**config.mk**
```make
export PLATFORM = asap7
export DESIGN_NAME = sqrt_arg_issue
export DESIGN_NICKNAME = d
export VERILOG_FILES = /design/src/rtl/sqrt_arg_issue.sv
export SDC_FILE = /design/constraint.sdc
export NUM_CORES = 1
export LEC_CHECK = 0
export BUFFER_PORTS_ARGS = -buffer_cell BUFx2_ASAP7_75t_R
export CAP_MARGIN = 20
export CORE_ASPECT_RATIO = 0.7
export CORE_UTILIZATION = 55
export CORNER = WC
export DETAILED_ROUTE_END_ITERATION = 6
export GPL_TIMING_DRIVEN = 0
export PLACE_DENSITY = 0.82
export RECOVER_POWER = 100
export SLEW_MARGIN = 30
export SYNTH_ARGS = -nofsm -noshare
export SYNTH_HDL_FRONTEND = slang
export SYNTH_SLANG_ARGS = --single-unit
```
**constraint.sdc**
```tcl
# times in ps, capacitances in fF
create_clock -name clk -period 1040 [get_ports clk]
set_input_delay 104 -clock clk [delete_from_list [all_inputs] [get_ports clk]]
set_output_delay 104 -clock clk [all_outputs]
set_load 3 [all_outputs]
```
**src/rtl/sqrt_arg_issue.sv**
```systemverilog
// Argument feeder for the multi-cycle sqrt stage: buffers a valid/ready stream in a
// small FIFO and issues one-cycle arg pulses no closer than ISSUE_GAP cycles apart.
module sqrt_arg_issue #(
    parameter int DATA_WIDTH = 8,
    parameter int DEPTH      = 4,
    parameter int ISSUE_GAP  = 6
) (
    input  logic                         clk,
    input  logic                         rst,
    input  logic                         flush,
    input  logic                         in_vld,
    output logic                         in_rdy,
    input  logic [DATA_WIDTH-1:0]        in_data,
    output logic                         out_vld,
    output logic [DATA_WIDTH-1:0]        out_data,
    output logic [$clog2(DEPTH+1)-1:0]   count,
    output logic                         busy
);
    localparam int AW = $clog2(DEPTH);
    localparam int CW = $clog2(DEPTH + 1);
    localparam int GW = $clog2(ISSUE_GAP + 1);
    localparam logic [CW-1:0] FULL_COUNT = CW'(DEPTH);
    localparam logic [GW-1:0] GAP_RELOAD = GW'(ISSUE_GAP - 1);

    typedef enum logic [1:0] {IDLE, ISSUE, WAIT} state_t;

    logic [DATA_WIDTH-1:0] mem [DEPTH];

    logic [AW-1:0]         wr_ptr_reg, wr_ptr_next;
    logic [AW-1:0]         rd_ptr_reg, rd_ptr_next;
    logic [CW-1:0]         count_reg, count_next;
    logic [GW-1:0]         gap_cnt_reg, gap_cnt_next;
    logic                  out_vld_reg, out_vld_next;
    logic [DATA_WIDTH-1:0] out_data_reg;
    state_t                state;
    logic                  push;
    logic                  issue;

    assign in_rdy = (count_reg != FULL_COUNT);
    assign push   = in_vld && in_rdy;

    // The gap counter and occupancy together are the state; this just decodes them.
    always_comb begin
        state = IDLE;
        if (gap_cnt_reg != '0) begin
            state = WAIT;
        end else if (count_reg != '0) begin
            state = ISSUE;
        end
    end

    always_comb begin
        wr_ptr_next  = wr_ptr_reg;
        rd_ptr_next  = rd_ptr_reg;
        gap_cnt_next = gap_cnt_reg;
        out_vld_next = 1'b0;
        issue        = 1'b0;

        if (push) begin
            wr_ptr_next = wr_ptr_reg + AW'(1);
        end

        unique case (state)
            ISSUE: begin
                issue        = 1'b1;
                out_vld_next = 1'b1;
                rd_ptr_next  = rd_ptr_reg + AW'(1);
                gap_cnt_next = GAP_RELOAD;
            end
            WAIT: begin
                gap_cnt_next = gap_cnt_reg - GW'(1);
            end
            default: begin
            end
        endcase

        count_next = count_reg + CW'(push) - CW'(issue);
    end

    // Storage is left unreset; a flushed push must not land in it either.
    always_ff @(posedge clk) begin
        if (push && !rst && !flush) begin
            mem[wr_ptr_reg] <= in_data;
        end
    end

    always_ff @(posedge clk) begin
        if (rst) begin
            wr_ptr_reg   <= '0;
            rd_ptr_reg   <= '0;
            count_reg    <= '0;
            gap_cnt_reg  <= '0;
            out_vld_reg  <= 1'b0;
            out_data_reg <= '0;
        end else if (flush) begin
            wr_ptr_reg   <= '0;
            rd_ptr_reg   <= '0;
            count_reg    <= '0;
            gap_cnt_reg  <= '0;
            out_vld_reg  <= 1'b0;
        end else begin
            wr_ptr_reg   <= wr_ptr_next;
            rd_ptr_reg   <= rd_ptr_next;
            count_reg    <= count_next;
            gap_cnt_reg  <= gap_cnt_next;
            out_vld_reg  <= out_vld_next;
            if (issue) begin
                out_data_reg <= mem[rd_ptr_reg];
            end
        end
    end

    assign out_vld  = out_vld_reg;
    assign out_data = out_data_reg;
    assign count    = count_reg;
    assign busy     = (count_reg != '0) || out_vld_reg || (gap_cnt_reg != '0);

endmodule

```
==> results.toml, run 1 <==
[sta]
max-slew-margin-rel = 0.690
finalCritPeriodShare = 0.470
slew_viol_final = 0
fin_ws_ps = 551
max_freq_ghz = 2.04
setup_tns_ps = 0
tightest_slew_ps = 99.1
finalSetupViolations = 0
rsz0062_at_grt = "false"
fin_crit_ps = 489
hold_ws_ps = 61.6
finClkSkew_ps = 10.2
finalHoldViolCount = 0

[synth]
syn_avg_cell_area_um2 = 0.121
ys_seq_area_frac = 0.431
ys_seq_elements = 51
ys_types = 24
syn-cell-area_um2 = 34.5
synth_cells = 285
syn_nets = 297
ys_warn_count = 1

[route]
drt_iter0_drc = 46
drt_wl_total_um = 627
wl_per_cell_um = 1.71
ant_nets = 0
vias_per_cell = 6.75
first_pass_iters = 4
post-route-drc-count = 0
vias = 2472

[placed_design]
dp_slack_ps = 635
dp_hpwl_um = 459
io_buffers = 25
gp_congestion = 0.529

[power_and_ir_drop]
power.leakage_uw = 0.487
power_uw = 91.6
p_per_area_nw_per_um2 = 2410
max-vdd-ir-drop_mv = 0.781

[clocking]
clock-root-buffer = "BUFx2"
clock_sinks = 51
cts-resized-gates = 0
cts_inserted_buffers = 5
path_clk_slew_ps = 70
post-cts-setup-buffers = 0
postCtsHoldBufs = 0
htree_levels = 2
cts_max_path_buffers = 2
worstSkewPairLatency_ps = 87
cts_tree = "done"

[floorplanning]
die_w_um = 11.5
start_util = 0.567
placementRows = 24
coreArea_um2 = 60.9
io-pin-count = 26
dieArea_um2 = 98.9
fp.dieH_um = 8.63

[worst_setup_path]
critPathLaunchType = "register"
cpMostUsedCell = "AND3x1"
critical-path-max-stage-delay_ps = 125
crit_family = "simple AND/OR/NAND/NOR gates"
cp_data_required_time_ps = 936
crit_path_cell_trace = "AND3x1 -> AND3x1 -> INVx1 -> BUFx2"
slowest_stage = "DFFHQNx1"
crit_fanout = 8
critical_path_buf_inv_count = 2
path_class = "register to output port"
end_kind = "output port"
cp.arrival_ps = 385

[final_layout]
final_layout_size_suffix_gt1_frac = 0.264
largest_reg_flops = 32
fin_util = 0.625
syn_to_final_growth_pct = 10.2
antenna_cells = 0
nets = 329
final_common_cell = "DFFHQNx1"
final_cell_mix = "DFFHQNx1, INVx1, AND3x1"

[grt]
grt_max_degree = 16
gr-usage-all-layers = 0.0796
grt_pass1_vias = 2145
grt_pass1_wl_um = 1020
gr-total-overflow = 0

[hold_path]
min-delay-path-class = "primary input to register"

[job]
cap_violations = 0

[status]
status = "finished clean"
-- tightest hold or removal path, stage by stage --
cell	delay (ps)
BUFx2	28
AND3x1	24
AO21x1	26
-- layer usage --
layer | global-route usage | part of all wire | vias to the layer above | routed length, um
M1 | - | - | 998 | -
M2 | 0.217 | 0.41 | 1266 | 255
M3 | 0.130 | 0.43 | 187 | 268
M4 | 0.0207 | 0.13 | 21 | 82
M5 | 0.0232 | 0.032 | 0 | 20
M6 | 0 | 0 | 0 | 0
M7 | 0 | 0 | - | 0
-- worst paths after layout --
| check | cells past startpoint | start | slack (ps) | to |
|---|---|---|---|---|
| worst max-delay path | 4 | count[2] | 551 | busy |
| worst min-delay path | 3 | in_data[4] | 62 | mem[0][4] |
| worst max register to register | 5 | count[2] | 598 | out_data[6] |
| worst min register to register | 2 | out_data[5] | 95 | out_data[5] |
-- cells by family after synthesis --
| family | count (synthesis) | share of synthesized area |
|---|---|---|
| compound gates | 61 | 0.176 |
| flops | 51 | 0.431 |
| simple gates | 106 | 0.275 |
| xor+xnor | 3 | 0.0139 |
| buf+inv | 64 | 0.104 |
-- cells in the mapped netlist, drive strengths merged --
library cell  instances  area share
OA21                  4       0.012
BUF                  14       0.041
AOI21                 2      0.0068
OR3                  14       0.036
DFFHQN               51        0.43
OR2                   3      0.0076
OA211                20       0.068
AND4                  1      0.0030
NAND2                32       0.081
XNOR2                 3       0.014
NAND3                 1      0.0046
OAI21                 1      0.0034
AND3                 46        0.12
NOR2                  5       0.014
INV                  50       0.064
AND2                  4       0.010
AO21                 34       0.086
-- where the power goes --
part	switching, uW	total, uW	leakage, uW	internal (uW)
clock network	14.4	20.9	0.00931	6.53
logic	7.76	16.2	0.341	8.08
registers	2.27	54.5	0.136	52.1
-- area by class of cell --
class	count	area (um^2)
fillers	326	22.9
multi-input cells	170	16.0
flip-flops and latches	51	14.9
inverters	50	2.19
repair buffers	25	1.82
well taps	48	1.40
plain buffers	14	1.09
clock buffers	7	0.554
clock inverters	1	0.102
-- per-stage QoR --
step / cells / cell area (um^2)
2_1_floorplan: 285 / 34.5
3_3_place_gp: 358 / 37.7
3_5_place_dp: 358 / 37.7
4_1_cts: 366 / 38.4
5_1_grt: 366 / 38.0
6_report: 366 / 38.0
(Power assumes the default switching activity.)
==> inputs of run 2 (changes only) <==
==> constraint.sdc (replaced) <==
# times in ps, capacitances in fF
create_clock -name clk -period 450 [get_ports clk]
set_input_delay 45 -clock clk [delete_from_list [all_inputs] [get_ports clk]]
set_output_delay 45 -clock clk [all_outputs]
set_load 3 [all_outputs]
==> run 2 against run 1 <==
Non-clock buffer count rose by 8. Design area rose by 1.7%. Global-route usage unchanged. Register-to-register slack worse by 570 ps. Clock power up 130%. Critical path type unchanged.
==> results.toml, run 2 (synthesis results as in run 1) <==
[route]
dr_wl_m3_um = 269
vias_per_cell = 6.68
first_pass_iters = 4
vias = 2497
ant_nets = 0
post-route-drc-count = 0
drt_iter0_drc = 58
wl_m4_um = 81
wl_m2_um = 260
wl_per_cell_um = 1.69
drt_wl_total_um = 633

[final_layout]
antenna_cells = 0
nets = 337
multi_input_area_um2 = 16.0
final_cell_area_um2 = 38.7
largest_reg_flops = 32
syn_to_final_growth_pct = 12.1
final_cell_mix = "DFFHQNx1, INVx1, BUFx2"
fin_util = 0.635
final_layout_size_suffix_gt1_frac = 0.285
fill_cells = 323
final_common_cell = "DFFHQNx1"
seq_area_um2 = 14.9

[hold_path]
min-delay-path-class = "primary input to register"

[power_and_ir_drop]
power.leakage_uw = 0.497
p_per_area_nw_per_um2 = 5480
max-vdd-ir-drop_mv = 1.81

[sta]
slew_viol_final = 0
finalSetupViolations = 0
fin_crit_ps = 421
hold_ws_ps = 3.98
finalHoldViolCount = 0
rsz0062_at_grt = "false"
finClkSkew_ps = 10.9
setup_tns_ps = 0
max_freq_ghz = 2.38
max-slew-margin-rel = 0.692
finalCritPeriodShare = 0.935
tightest_slew_ps = 98.6

[floorplanning]
placementRows = 24
io-pin-count = 26
dieArea_um2 = 98.9
coreArea_um2 = 60.9
start_util = 0.567
die_w_um = 11.5
fp.dieH_um = 8.63

[placed_design]
io_buffers = 25
place_area_um2 = 37.7
dp_hpwl_um = 459
gp_congestion = 0.529

[grt]
grt_pass1_wl_um = 1020
grt_max_degree = 16
gr-usage-all-layers = 0.0796
gr-total-overflow = 0
grt_pass1_vias = 2145

[clocking]
post-cts-setup-buffers = 0
clock-root-buffer = "BUFx2"
cts_tree = "done"
cts_inserted_buffers = 5
path_clk_slew_ps = 70
cts_max_path_buffers = 2
clock_sinks = 51
worstSkewPairLatency_ps = 87
htree_levels = 2
cts-resized-gates = 0

[worst_setup_path]
cp.arrival_ps = 376
crit_fanout = 8
critical-path-max-stage-delay_ps = 124
path_class = "register to output port"
critical_path_buf_inv_count = 2
slowest_stage = "DFFHQNx1"
cp_data_required_time_ps = 405
critPathLaunchType = "register"
crit_path_cell_trace = "AND3x2 -> AND3x1 -> INVx1 -> BUFx2"
crit_family = "flip-flops"
end_kind = "output port"

[status]
status = "finished clean"

[job]
cap_violations = 0
run 2: final timing paths:
path               start     endpoint  slack [ps]  depth (start not counted)
max             count[2]         busy          29                          4
min reg2reg  out_data[7]  out_data[7]          95                          2
max reg2reg     count[0]    mem[3][4]          30                          6
min           in_data[0]    mem[0][0]           4                          3
run 2: timing repair:
item                                    in CTS  in global routing
endpoints found under the setup margin       0                  0
hold buffers                                 0                  8
endpoints found under the hold margin        0                 11
run 2: final cells by class:
type,instances,share of cell area
tap,48,0.0362
clock inverter,1,0.00264
multi-input combinational,170,0.414
buffer,14,0.0298
sequential,51,0.384
timing repair buffer,33,0.0622
inverter,50,0.0565
clock buffer,7,0.0143
run 2: worst register-to-register path: stages (launching register included):
cell and delay (ps):
DFFHQNx1 117, NAND2x1 47, OA211x2 48, BUFx2 51, BUFx2 64, AND3x1 46, AO21x1 24
run 2: through the flow:
| stage | cells | power [uW] | setup slack, ps |
|---|---|---|---|
| floorplan | 285 | 160 | 94.8 |
| global placement | 358 | 167 | 78.4 |
| detailed placement | 358 | 168 | 75.3 |
| CTS | 366 | 212 | 29.4 |
| global route | 374 | 218 | 12.4 |
| finish | 374 | 212 | 29.4 |
run 2: metal layers:
metal / part of all wire / track usage / vias up
M1: - / - / 1014
M2: 0.41 / 0.217 / 1277
M3: 0.42 / 0.130 / 185
M4: 0.13 / 0.0207 / 21
M5: 0.033 / 0.0232 / 0
M6: 0 / 0 / 0
M7: 0 / 0 / -
run 2: power breakdown:
group / switching (uW) / leakage (uW) / internal, uW / total [uW]
Sequential: 5.25 / 0.136 / 120 / 126
Combinational: 18.2 / 0.351 / 19.5 / 38.0
Clock: 33.2 / 0.00931 / 15.1 / 48.3
==> inputs of run 3 (changes only) <==
--- a/config.mk
+++ b/config.mk
@@ -5,10 +5,11 @@
 export SDC_FILE = /design/constraint.sdc
 export NUM_CORES = 1
 export LEC_CHECK = 0
+export ABC_CLOCK_PERIOD_IN_PS = 380
 export BUFFER_PORTS_ARGS = -buffer_cell BUFx2_ASAP7_75t_R
 export CAP_MARGIN = 20
 export CORE_ASPECT_RATIO = 0.7
-export CORE_UTILIZATION = 55
+export CORE_UTILIZATION = 53
 export CORNER = WC
 export DETAILED_ROUTE_END_ITERATION = 6
 export GPL_TIMING_DRIVEN = 0
==> constraint.sdc (replaced) <==
# times in ps, capacitances in fF
create_clock -name clk -period 380 [get_ports clk]
set_input_delay 38 -clock clk [delete_from_list [all_inputs] [get_ports clk]]
set_output_delay 38 -clock clk [all_outputs]
set_load 3 [all_outputs]
==> run 3 against run 2 <==
Total power is 16% higher. Critical endpoint unchanged. Clock power is 6.0% higher. Die area is 3.0% higher. Core utilization is 0.73 points higher. First-iteration DRC count is 1.7% higher. Sequential power is 17% higher. Sequential share of layout area is 1.3 points lower.
==> results.toml, run 3 (synthesis results as in run 1) <==
[status]
status = "finished clean"

[sta]
tightest_slew_ps = 103
finalHoldViolCount = 0
setup_tns_ps = 0
hold_ws_ps = 6.41
fin_crit_ps = 378
max-slew-margin-rel = 0.677
finalCritPeriodShare = 0.995
slew_viol_final = 0
finClkSkew_ps = 10.4
max_freq_ghz = 2.64
rsz0062_at_grt = "true"
finalSetupViolations = 0

[route]
dr_wl_m3_um = 275
ant_nets = 0
wl_m4_um = 74
first_pass_iters = 2
vias_per_cell = 6.57
post-route-drc-count = 0
wl_per_cell_um = 1.67
drt_wl_total_um = 644
wl_m2_um = 272
drt_iter0_drc = 59
vias = 2537

[floorplanning]
placementRows = 24
start_util = 0.554
io-pin-count = 26
fp.dieH_um = 8.75
coreArea_um2 = 62.3
die_w_um = 11.6
dieArea_um2 = 102

[grt]
gr-total-overflow = 0
gr-usage-all-layers = 0.0772
grt_max_degree = 15
grt_pass1_vias = 2170
grt_pass1_wl_um = 1010

[final_layout]
final_common_cell = "BUFx2"
final_layout_size_suffix_gt1_frac = 0.320
final_cell_mix = "BUFx2, DFFHQNx1, INVx1"
largest_reg_flops = 32
seq_area_um2 = 14.9
multi_input_area_um2 = 16.1
syn_to_final_growth_pct = 16.0
nets = 350
antenna_cells = 0
fill_cells = 321

[worst_setup_path]
crit_fanout = 6
cp.arrival_ps = 340
r2r-start = "gap_cnt_reg[1]"
cp_data_required_time_ps = 342
worst_r2r_endpoint = "count[2]"
critical-path-max-stage-delay_ps = 113
rrSetupSlack_ps = 6
slowest_stage = "DFFHQNx1"
end_kind = "output port"
cp-startpoint = "count[0]"
path_class = "register to output port"
rr_worst_depth = 5
crit_path_cell_trace = "AND3x4 -> AND3x1 -> INVx1 -> BUFx3"
worstSetupEndpoint = "busy"
critPathLaunchType = "register"

[clocking]
cts_inserted_buffers = 5
path_clk_slew_ps = 70
htree_levels = 2
clock-root-buffer = "BUFx2"
clock_sinks = 51
worstSkewPairLatency_ps = 86
cts_max_path_buffers = 2
cts_tree = "done"

[power_and_ir_drop]
max-vdd-ir-drop_mv = 2.18
p_per_area_nw_per_um2 = 6160
comb_power_share = 0.190
p_int_uw = 181
p_sw_uw = 64.7
p_seq_frac = 0.602
power.leakage_uw = 0.529
swShare = 0.263
pwr-share-clk = 0.208

[placed_design]
io_buffers = 25
gp_congestion = 0.533
dp_hpwl_um = 437

[hold_path]
min-delay-path-class = "primary input to register"

[job]
cap_violations = 0
==> run 3: cell count changes in the layout (fill, tap and decap cells not counted), sizes merged <==
cell / delta
BUF: +12
==> run 3: through the flow <==
stage	std cells	worst slack [ps]	utilization	cell area [um^2]	total power (uW)
floorplan	285	24.8	-	34.5	189
global placement	358	8.06	0.606	37.7	197
detailed placement	358	4.68	0.606	37.7	197
CTS	384	2.06	0.638	39.7	246
global route	386	-7.84	0.643	40.0	253
finish	386	1.78	0.643	40.0	247
==> run 3: how the worst min path moves through the flow <==
stage,startpoint,end,slack [ps],cells after the start
floorplan,rst,out_data[1],66,2
global placement,mem[3][3],mem[3][3],96,2
detailed placement,mem[3][1],mem[3][1],96,2
CTS,in_vld,count[0],5,4
global route,in_vld,count[0],0.9,4
finish,in_vld,count[0],6,4
==> run 3: repair_timing <==
action,CTS,global route
pin swaps,3,4
resized for setup,3,4
cloned,0,0
setup buffers,8,3
setup endpoints to repair,5,9
endpoints found under the hold margin,24,0
hold buffers,11,0
==> run 3: power groups by stage <==
stage          Clock, uW  Sequential, uW  Combinational [uW]
2_1_floorplan          0             153                35.9
3_3_place_gp           0             154                42.9
3_5_place_dp           0             154                43.3
4_1_cts             51.1             149                46.1
5_1_grt             54.9             149                49.1
6_report            51.2             148                46.9
==> run 3: cell type report <==
class,count,area share
multi-input combinational,170,0.403
tap,48,0.0350
buffer,13,0.0346
clock buffer,6,0.0109
timing repair buffer,47,0.0878
sequential,51,0.372
clock inverter,1,0.00182
inverter,50,0.0550
==> run 3: layer usage <==
metal,track usage,part of all wire
M7,0,0
M6,0,0
M5,0.0232,0.033
M4,0.0216,0.11
M3,0.130,0.43
M2,0.203,0.42
==> run 3: critical path, delay by kind of cell, from the launching register on <==
family / cells / cell delay (ps)
buffers and inverters: 2 / 45
DFF: 1 / 113
and+or+nand+nor: 2 / 95
